$ cat src/rtl/control_sequencer.sv
// control_sequencer
//
// Hardwired control unit for the bus-based CPU datapath. A single FSM walks
// every instruction through fetch (T0..T2, with T1W absorbing memory wait
// cycles) and a class-dependent execute tail (T3..T6), then either fetches
// again, idles, or parks in HALT.
//
// Ports
//   clock      : system clock, all state advances on its rising edge
//   clear      : asynchronous active-high reset (forces IDLE, all outputs 0)
//   run        : permits fetch of a new instruction (sampled in IDLE and at
//                the last step of an instruction only)
//   mem_ready  : memory read data valid on Mdatain this cycle
//   ir         : instruction register [31:27] opcode, [26:23] Ra,
//                [22:19] Rb, [18:15] Rc
//   reg_in     : one-hot R0..R15 load enables
//   reg_out    : one-hot R0..R15 bus drives
//   PCout, Zhighout, Zlowout, MDRout, HIout, LOout : bus drive selects
//   PCin, IRin, MARin, MDRin, Yin, Zin, HIin, LOin, IncPC, Read : strobes
//   alu_op     : ALU opcode, 0 whenever the ALU result is not captured
//   halted     : high in HALT
//   state_dbg  : current FSM state, for observation only
//
// Memory read handshake: Read is the request and stays high from T1 until
// the cycle in which mem_ready is seen; that cycle is the transfer, so MDRin
// equals mem_ready while Read is high and the FSM moves on at the following
// edge. mem_ready outside T1/T1W has no effect.

module control_sequencer (
  input  logic        clock,
  input  logic        clear,
  input  logic        run,
  input  logic        mem_ready,
  input  logic [31:0] ir,
  output logic [15:0] reg_in,
  output logic [15:0] reg_out,
  output logic        PCout,
  output logic        Zhighout,
  output logic        Zlowout,
  output logic        MDRout,
  output logic        HIout,
  output logic        LOout,
  output logic        PCin,
  output logic        IRin,
  output logic        MARin,
  output logic        MDRin,
  output logic        Yin,
  output logic        Zin,
  output logic        HIin,
  output logic        LOin,
  output logic        IncPC,
  output logic        Read,
  output logic [4:0]  alu_op,
  output logic        halted,
  output logic [3:0]  state_dbg
);

  typedef enum logic [3:0] {
    IDLE = 4'd0,
    T0   = 4'd1,
    T1   = 4'd2,
    T1W  = 4'd3,
    T2   = 4'd4,
    T3   = 4'd5,
    T4   = 4'd6,
    T5   = 4'd7,
    T6   = 4'd8,
    HALT = 4'd9
  } state_t;

  state_t state, next_state, end_state;

  logic [4:0]  opcode;
  logic [15:0] ra_oh, rb_oh, rc_oh;
  logic        is_rtype, is_muldiv, is_unary, is_nop;
  logic        unused_ir;

  assign opcode    = ir[31:27];
  assign ra_oh     = 16'h0001 << ir[26:23];
  assign rb_oh     = 16'h0001 << ir[22:19];
  assign rc_oh     = 16'h0001 << ir[18:15];
  assign unused_ir = ^ir[14:0];

  assign is_rtype  = (opcode >= 5'b00011) && (opcode <= 5'b01110);
  assign is_muldiv = (opcode == 5'b10000) || (opcode == 5'b01111);
  assign is_unary  = (opcode == 5'b10001) || (opcode == 5'b10010);
  assign is_nop    = (opcode == 5'b11010);

  assign state_dbg = state;

  always_ff @(posedge clock or posedge clear) begin
    if (clear) state <= IDLE;
    else       state <= next_state;
  end

  always_comb begin
    next_state = state;
    // Where the FSM goes after the final step of any instruction.
    end_state  = run ? T0 : IDLE;
    reg_in     = '0;
    reg_out    = '0;
    PCout      = 1'b0;
    Zhighout   = 1'b0;
    Zlowout    = 1'b0;
    MDRout     = 1'b0;
    HIout      = 1'b0;
    LOout      = 1'b0;
    PCin       = 1'b0;
    IRin       = 1'b0;
    MARin      = 1'b0;
    MDRin      = 1'b0;
    Yin        = 1'b0;
    Zin        = 1'b0;
    HIin       = 1'b0;
    LOin       = 1'b0;
    IncPC      = 1'b0;
    Read       = 1'b0;
    alu_op     = '0;
    halted     = 1'b0;

    case (state)
      IDLE: begin
        if (run) next_state = T0;
      end
      T0: begin
        PCout      = 1'b1;
        MARin      = 1'b1;
        IncPC      = 1'b1;
        Zin        = 1'b1;
        next_state = T1;
      end
      T1: begin
        Zlowout    = 1'b1;
        PCin       = 1'b1;
        Read       = 1'b1;
        MDRin      = mem_ready;
        next_state = mem_ready ? T2 : T1W;
      end
      T1W: begin
        Read  = 1'b1;
        MDRin = mem_ready;
        if (mem_ready) next_state = T2;
      end
      T2: begin
        MDRout = 1'b1;
        IRin   = 1'b1;
        // The class decision here uses ir as presented during T2.
        if (is_rtype || is_muldiv || is_unary) next_state = T3;
        else if (is_nop)                       next_state = end_state;
        else                                   next_state = HALT;
      end
      T3: begin
        reg_out = rb_oh;
        if (is_unary) begin
          alu_op = opcode;
          Zin    = 1'b1;
        end else begin
          Yin = 1'b1;
        end
        next_state = T4;
      end
      T4: begin
        if (is_unary) begin
          Zlowout    = 1'b1;
          reg_in     = ra_oh;
          next_state = end_state;
        end else begin
          reg_out    = rc_oh;
          alu_op     = opcode;
          Zin        = 1'b1;
          next_state = T5;
        end
      end
      T5: begin
        Zlowout = 1'b1;
        if (is_muldiv) begin
          LOin       = 1'b1;
          next_state = T6;
        end else begin
          reg_in     = ra_oh;
          next_state = end_state;
        end
      end
      T6: begin
        Zhighout   = 1'b1;
        HIin       = 1'b1;
        next_state = end_state;
      end
      HALT: begin
        halted = 1'b1;
      end
      default: next_state = IDLE;
    endcase
  end

endmodule

$ cat config.mk
export PLATFORM = ihp-sg13g2
export DESIGN_NAME = control_sequencer
export DESIGN_NICKNAME = d
export VERILOG_FILES = /design/src/rtl/control_sequencer.sv
export SDC_FILE = /design/constraint.sdc
export NUM_CORES = 1
export LEC_CHECK = 0
export ABC_AREA = 1
export BUFFER_PORTS_ARGS = -buffer_cell sg13g2_buf_1
export CAP_MARGIN = 5
export CORE_UTILIZATION = 46
export DETAILED_ROUTE_END_ITERATION = 7
export MAX_ROUTING_LAYER = Metal4
export PLACE_DENSITY = 0.87
export SYNTH_ARGS = -nofsm -noshare
export SYNTH_HDL_FRONTEND = slang
export SYNTH_SLANG_ARGS = --single-unit
$ cat constraint.sdc
create_clock -name clock -period 1.8 [get_ports clock]
set_input_delay 0.09 -clock clock [delete_from_list [all_inputs] [get_ports clock]]
set_output_delay 0.09 -clock clock [all_outputs]
set_load 0.05 [all_outputs]
==> results of run 1 <==
## cell usage after synthesis (4+ instances only)
| cell | instances | area share [%] |
|---|---|---|
| nor3_1 | 20 | 10 |
| o21ai_1 | 19 | 9.6 |
| dfrbpq_1 | 4 | 11 |
| nand2_1 | 31 | 12 |
| a21oi_1 | 4 | 2.0 |
| nor2_2 | 4 | 2.4 |
| nand2_2 | 5 | 3.0 |
| nand3_1 | 36 | 18 |
| nor2_1 | 25 | 10 |
| inv_1 | 29 | 8.8 |
| buf_1 | 7 | 2.8 |
## metrics by stage
| step | power (W) | instance area [sq um] |
|---|---|---|
| 5_1_grt | 0.00110 | 2330 |
| 6_report | 0.00102 | 2330 |
| 4_1_cts | 0.00102 | 2330 |
| 3_5_place_dp | 0.000966 | 2300 |
| 3_3_place_gp | 0.000958 | 2300 |
| 2_1_floorplan | 0.000807 | 1810 |
## worst reg2reg max path, delay by kind of cell (launching register included)
family,cells,stage delay [ps]
AO/OA/AOI/OAI,1,70
flip-flops,1,220
AND/OR/NAND/NOR,6,680
## kinds of logic (layout without fill, tap and decap cells)
logic type / count (synthesis) / in the layout / synth area share, %
AOI/OAI and AO/OA: 23 / 23 / 11.6
buffers and inverters: 42 / 115 / 15.4
DFF: 4 / 4 / 10.9
other: 1 / 2 / 0.402
and+or+nand+nor: 130 / 130 / 61.8
## layer usage
metal / share of wire, % / up-vias / GRT usage, % / wire length, um
Metal2: 56 / 627 / 21.3 / 2970
Metal1: - / 795 / - / -
Metal3: 40 / 45 / 10.4 / 2130
Metal5: 0 / - / - / 0
Metal4: 3.4 / 0 / 0.368 / 180
## final timing paths
path	cells past startpoint	from	endpoint	slack, ps
worst max-delay path	10	state_dbg[2]	reg_out[14]	290
worst min register to register	3	state_dbg[0]	state_dbg[1]	490
min in group clock	3	mem_ready	state_dbg[1]	230
worst min-delay path	2	clear	state_dbg[3]	210
worst max register to register	7	state_dbg[2]	state_dbg[0]	710
max in group asynchronous	2	clear	state_dbg[1]	1560
## where the power goes
group	switching (W)	total (W)	internal, W
clock network	0.0000246	0.0000572	0.0000325
registers	0.0000347	0.000215	0.000180
logic	0.000582	0.000750	0.000168
total	0.000641	0.00102	0.000381
## area by class of cell
class	instances	share of cell area [%]
Clock buffer	3	1.17
Sequential cell	4	8.42
Tie cell	2	0.624
Inverter	33	8.34
Multi-Input combinational cell	153	56.8
Timing Repair Buffer	79	24.6
==> impl_metrics.tcl, run 1 <==
set metrics [dict create \
    run_status "complete, no violations" \
    ys_warn_count 1 \
    diodes 0 \
    taps 0 \
    cp.required_ps 1710 \
    syn_avg_cell_area_sq_um 9.02 \
    viasPerCell 5.35 \
    instances_no_fill 274 \
    arrival_ps 1420 \
    hold_class "in2async" \
    area_delta_synth_final_pct 29.1 \
    critPathBufInv 4 \
    ys_types 21 \
    slew_headroom_pct 90.6 \
    fin_skew_ps 4.42 \
    grt_max_degree 9 \
    setup-violations-final 0 \
    grt_pass1_wl_mm 8.24 \
    worstSetupPathType "reg2out" \
    finalHoldViolations 0 \
    slowest_stage "dfrbpq_1" \
    synth_ff_type "dfrbpq_1" \
    clock_sinks 4 \
    clock_latency_ps 140 \
    grt_util_all_layers_pct 10.7 \
    maxCapViolations 0 \
    cts-hold-fix-buffers 0 \
    post_cts_resize_count 0 \
    crit_fanout 8 \
    place_congestion 0.691 \
    wl_mm 5.28 \
    worstPathCellList "inv_4 -> nor2_2 -> nand2_2 -> nor2_2 -> nand2_2 -> inv_4 -> buf_1 -> nand3_1 -> o21ai_1 -> buf_1" \
    die_area_sq_um 9530 \
    numPortBuffers 76 \
    final_core_util_pct 62.2 \
    cts_tree "built" \
    slew_violations 0 \
    coreArea_sq_um 3740 \
    worst_slack_ps 288 \
    fin_crit_sh_pct 84.0 \
    grt.overflow.total 0 \
    layout.nets 312 \
    drv_fanout 0 \
    fmax_mhz 661 \
    dp_cells 271 \
    num_vias 1467 \
    clockRootBuffer "buf_2" \
    largest_register_ff_count 4 \
    rows 16 \
    drt_iter0_drc 103 \
    p_leak_nw 93.5 \
    ir_worst_vdd_mv 4.77 \
    endpoint_kind "output port" \
    die_x_um 97.6 \
    rsz0062_at_grt "false" \
    grt_pass1_vias 1384 \
    syn_inst 200 \
    drtAntennaViolNets 0 \
    worst_pin_slew_ps 235 \
    cts.htree.levels 1 \
    max_stage_delay_ps 230 \
    ys_seq_elements 4 \
    cts-buffers-inserted 3 \
    start_util_pct 48.2 \
    fin_tns_setup_ps 0 \
    multi_input_area_sq_um 1320 \
    cts_setup_buffers 0 \
    die_y_um 97.6 \
    pre_cts_slack_ps 454 \
    cts.reportedPaths.clkPinSlew_ps 30 \
    power.density_nw_per_um2 439 \
    seq_area_sq_um 196 \
    antenna_found_initial 0 \
    final_cell_mix "buf_1 (79), nand3_1 (36), nand2_1 (31), inv_1 (29), nor2_1 (25)" \
    critPathLaunchType "flop" \
    ios 94 \
    drive_gt1_share_pct 6.57 \
    final_common_cell "buf_1" \
    ys_seq_area_share_pct 10.9 \
    hold-worst-slack_ps 210 \
    cts_buffer_depth 2 \
    synthesis.area_sq_um 1800 \
    hpwl_mm 4.61 \
    cp_top_family "simple AND/OR/NAND/NOR gates" \
    firstDrtPassIters 4 \
    wl_per_cell_um 19.3 \
    period_needed_ps 1510 \
    nFillCells 239 \
    drc 0 \
]
Note: power is estimated with default switching activity, not from simulation.
==> run 2, diff against run 1 <==
--- a/config.mk
+++ b/config.mk
@@ -8,10 +8,10 @@
 export ABC_AREA = 1
 export BUFFER_PORTS_ARGS = -buffer_cell sg13g2_buf_1
 export CAP_MARGIN = 5
-export CORE_UTILIZATION = 46
+export CORE_UTILIZATION = 38
 export DETAILED_ROUTE_END_ITERATION = 7
 export MAX_ROUTING_LAYER = Metal4
-export PLACE_DENSITY = 0.87
+export PLACE_DENSITY = 0.77
 export SYNTH_ARGS = -nofsm -noshare
 export SYNTH_HDL_FRONTEND = slang
 export SYNTH_SLANG_ARGS = --single-unit
==> constraint.sdc (replaced) <==
create_clock -name clock -period 1.3 [get_ports clock]
set_input_delay 0.065 -clock clock [delete_from_list [all_inputs] [get_ports clock]]
set_output_delay 0.065 -clock clock [all_outputs]
set_load 0.05 [all_outputs]
==> run 2 against run 1 <==
Effect of this change:
- worst setup slack lost 250 ps
- register-to-register slack got worse by 550 ps
- core utilization up 3.9 points
- via count grew 5.8%
- clock skew rose by 4.0 ps
- clock power grew 51%
- clock-buffer cell count up 1
- critical path type unchanged
- power is 55% higher
- critical endpoint is now reg_in[2]
- routed wire length up 12%
- highest routed layer unchanged
==> impl_metrics.tcl, run 2 (synthesis gave the netlist of run 1 again) <==
set metrics [dict create \
    run_status "complete, no violations" \
    drt_iter0_drc 105 \
    clock_sinks 4 \
    cts.htree.levels 1 \
    drc 0 \
    die_y_um 104 \
    rsz0062_at_grt "true" \
    viasPerCell 5.32 \
    numPortBuffers 76 \
    fin_crit_sh_pct 97.0 \
    wl_metal2_mm 3.27 \
    slew_headroom_pct 90.2 \
    firstDrtPassIters 4 \
    cp.required_ps 1240 \
    cts_tree "built" \
    fin_skew_ps 8.45 \
    area_delta_synth_final_pct 60.5 \
    clock_latency_ps 140 \
    die_area_sq_um 10800 \
    p_total_w 0.00158 \
    critPathLaunchType "flop" \
    taps 0 \
    wl_per_cell_um 20.2 \
    worstSetupPathType "reg2out" \
    hpwl_mm 4.80 \
    fmax_mhz 793 \
    layout.nets 329 \
    diodes 0 \
    slew_violations 0 \
    grt_max_degree 9 \
    final_common_cell "buf_1" \
    cts-buffers-inserted 3 \
    arrival_ps 1200 \
    dr_wl_metal3_mm 2.41 \
    coreArea_sq_um 4380 \
    dpl-instance-area_sq_um 2570 \
    antenna_found_initial 0 \
    grt_util_all_layers_pct 10.0 \
    start_util_pct 41.2 \
    instances_no_fill 292 \
    ios 94 \
    die_x_um 104 \
    grt_pass1_vias 1454 \
    period_needed_ps 1260 \
    grt.overflow.total 0 \
    p_leak_nw 114 \
    place_congestion 0.682 \
    cts.reportedPaths.clkPinSlew_ps 40 \
    final_cell_mix "buf_1 (58), nand3_1 (36), inv_1 (29), nand2_1 (28), nor2_1 (23)" \
    dr_wl_metal4_um 208 \
    power.density_nw_per_um2 546 \
    dp_cells 274 \
    wl_mm 5.89 \
    rows 17 \
    worst_pin_slew_ps 245 \
    maxCapViolations 0 \
    largest_register_ff_count 4 \
    ir_worst_vdd_mv 4.35 \
    hold_class "in2async" \
    setup-violations-final 0 \
    fin_area_sq_um 2890 \
    clockRootBuffer "buf_2" \
    num_vias 1552 \
    finalHoldViolations 0 \
    crit_fanout 8 \
    endpoint_kind "output port" \
    drtAntennaViolNets 0 \
    cts_buffer_depth 2 \
    grt_pass1_wl_mm 8.92 \
    drive_gt1_share_pct 22.3 \
    drv_fanout 0 \
]
## run 2: area by class of cell
| type | instances | area, sq um |
|---|---|---|
| inverters | 33 | 194 |
| tie cells | 2 | 14.5 |
| repair buffers | 96 | 1100 |
| flip-flops and latches | 4 | 200 |
| fillers | 257 | 1490 |
| clock buffers | 4 | 34.5 |
| multi-input cells | 153 | 1350 |
## run 2: where the power goes
part	internal [W]	total, W	switching (W)
combinational	0.000340	0.00119	0.000850
clock	0.0000536	0.0000865	0.0000328
sequential	0.000255	0.000305	0.0000495
total	0.000649	0.00158	0.000932
## run 2: timing repair
item | CTS | global route
hold buffers | 0 | 0
gates resized for setup | 16 | 27
setup buffers | 1 | 13
gates cloned | 0 | 0
pin swaps | 0 | 6
setup endpoints to repair | 20 | 35
## run 2: path summary, 6_finish.rpt
path,startpoint,end,slack [ps],cells past startpoint
min in group clock,mem_ready,state_dbg[1],210,3
worst min register to register,state_dbg[0],state_dbg[1],460,3
worst min-delay path,clear,state_dbg[2],190,2
worst max register to register,state_dbg[2],state_dbg[0],160,8
max in group asynchronous,clear,state_dbg[1],1080,2
worst max-delay path,state_dbg[2],reg_in[2],40,9
## run 2: through the flow
stage	hold slack, ps	util (%)	worst slack, ps	setup TNS (ps)
final	191	66.1	39.3	0
after global routing	205	66.1	-64.3	-713
after CTS	194	60.5	3.24	0
after detailed placement	337	58.7	69.8	0
after global placement	338	58.7	99.4	0
after floorplan	219	-	-143	-1710
## run 2: critical path: stages, from the launching register on
cell and delay [ps]:
dfrbpq_2 210, inv_4 30, nor2_2 70, nand2_2 70, nor2_2 110, nand2_2 80, nand2_2 70, nand2b_2 120
nor3_1 120, buf_2 180
## run 2: metal layers
layer   global-route usage [%]  up-vias  share of wire [%]
Metal3                    11.2       51                 41
Metal5                       -        -                  0
Metal1                       -      830                  -
Metal4                       0        0                3.5
Metal2                    18.4      671                 56
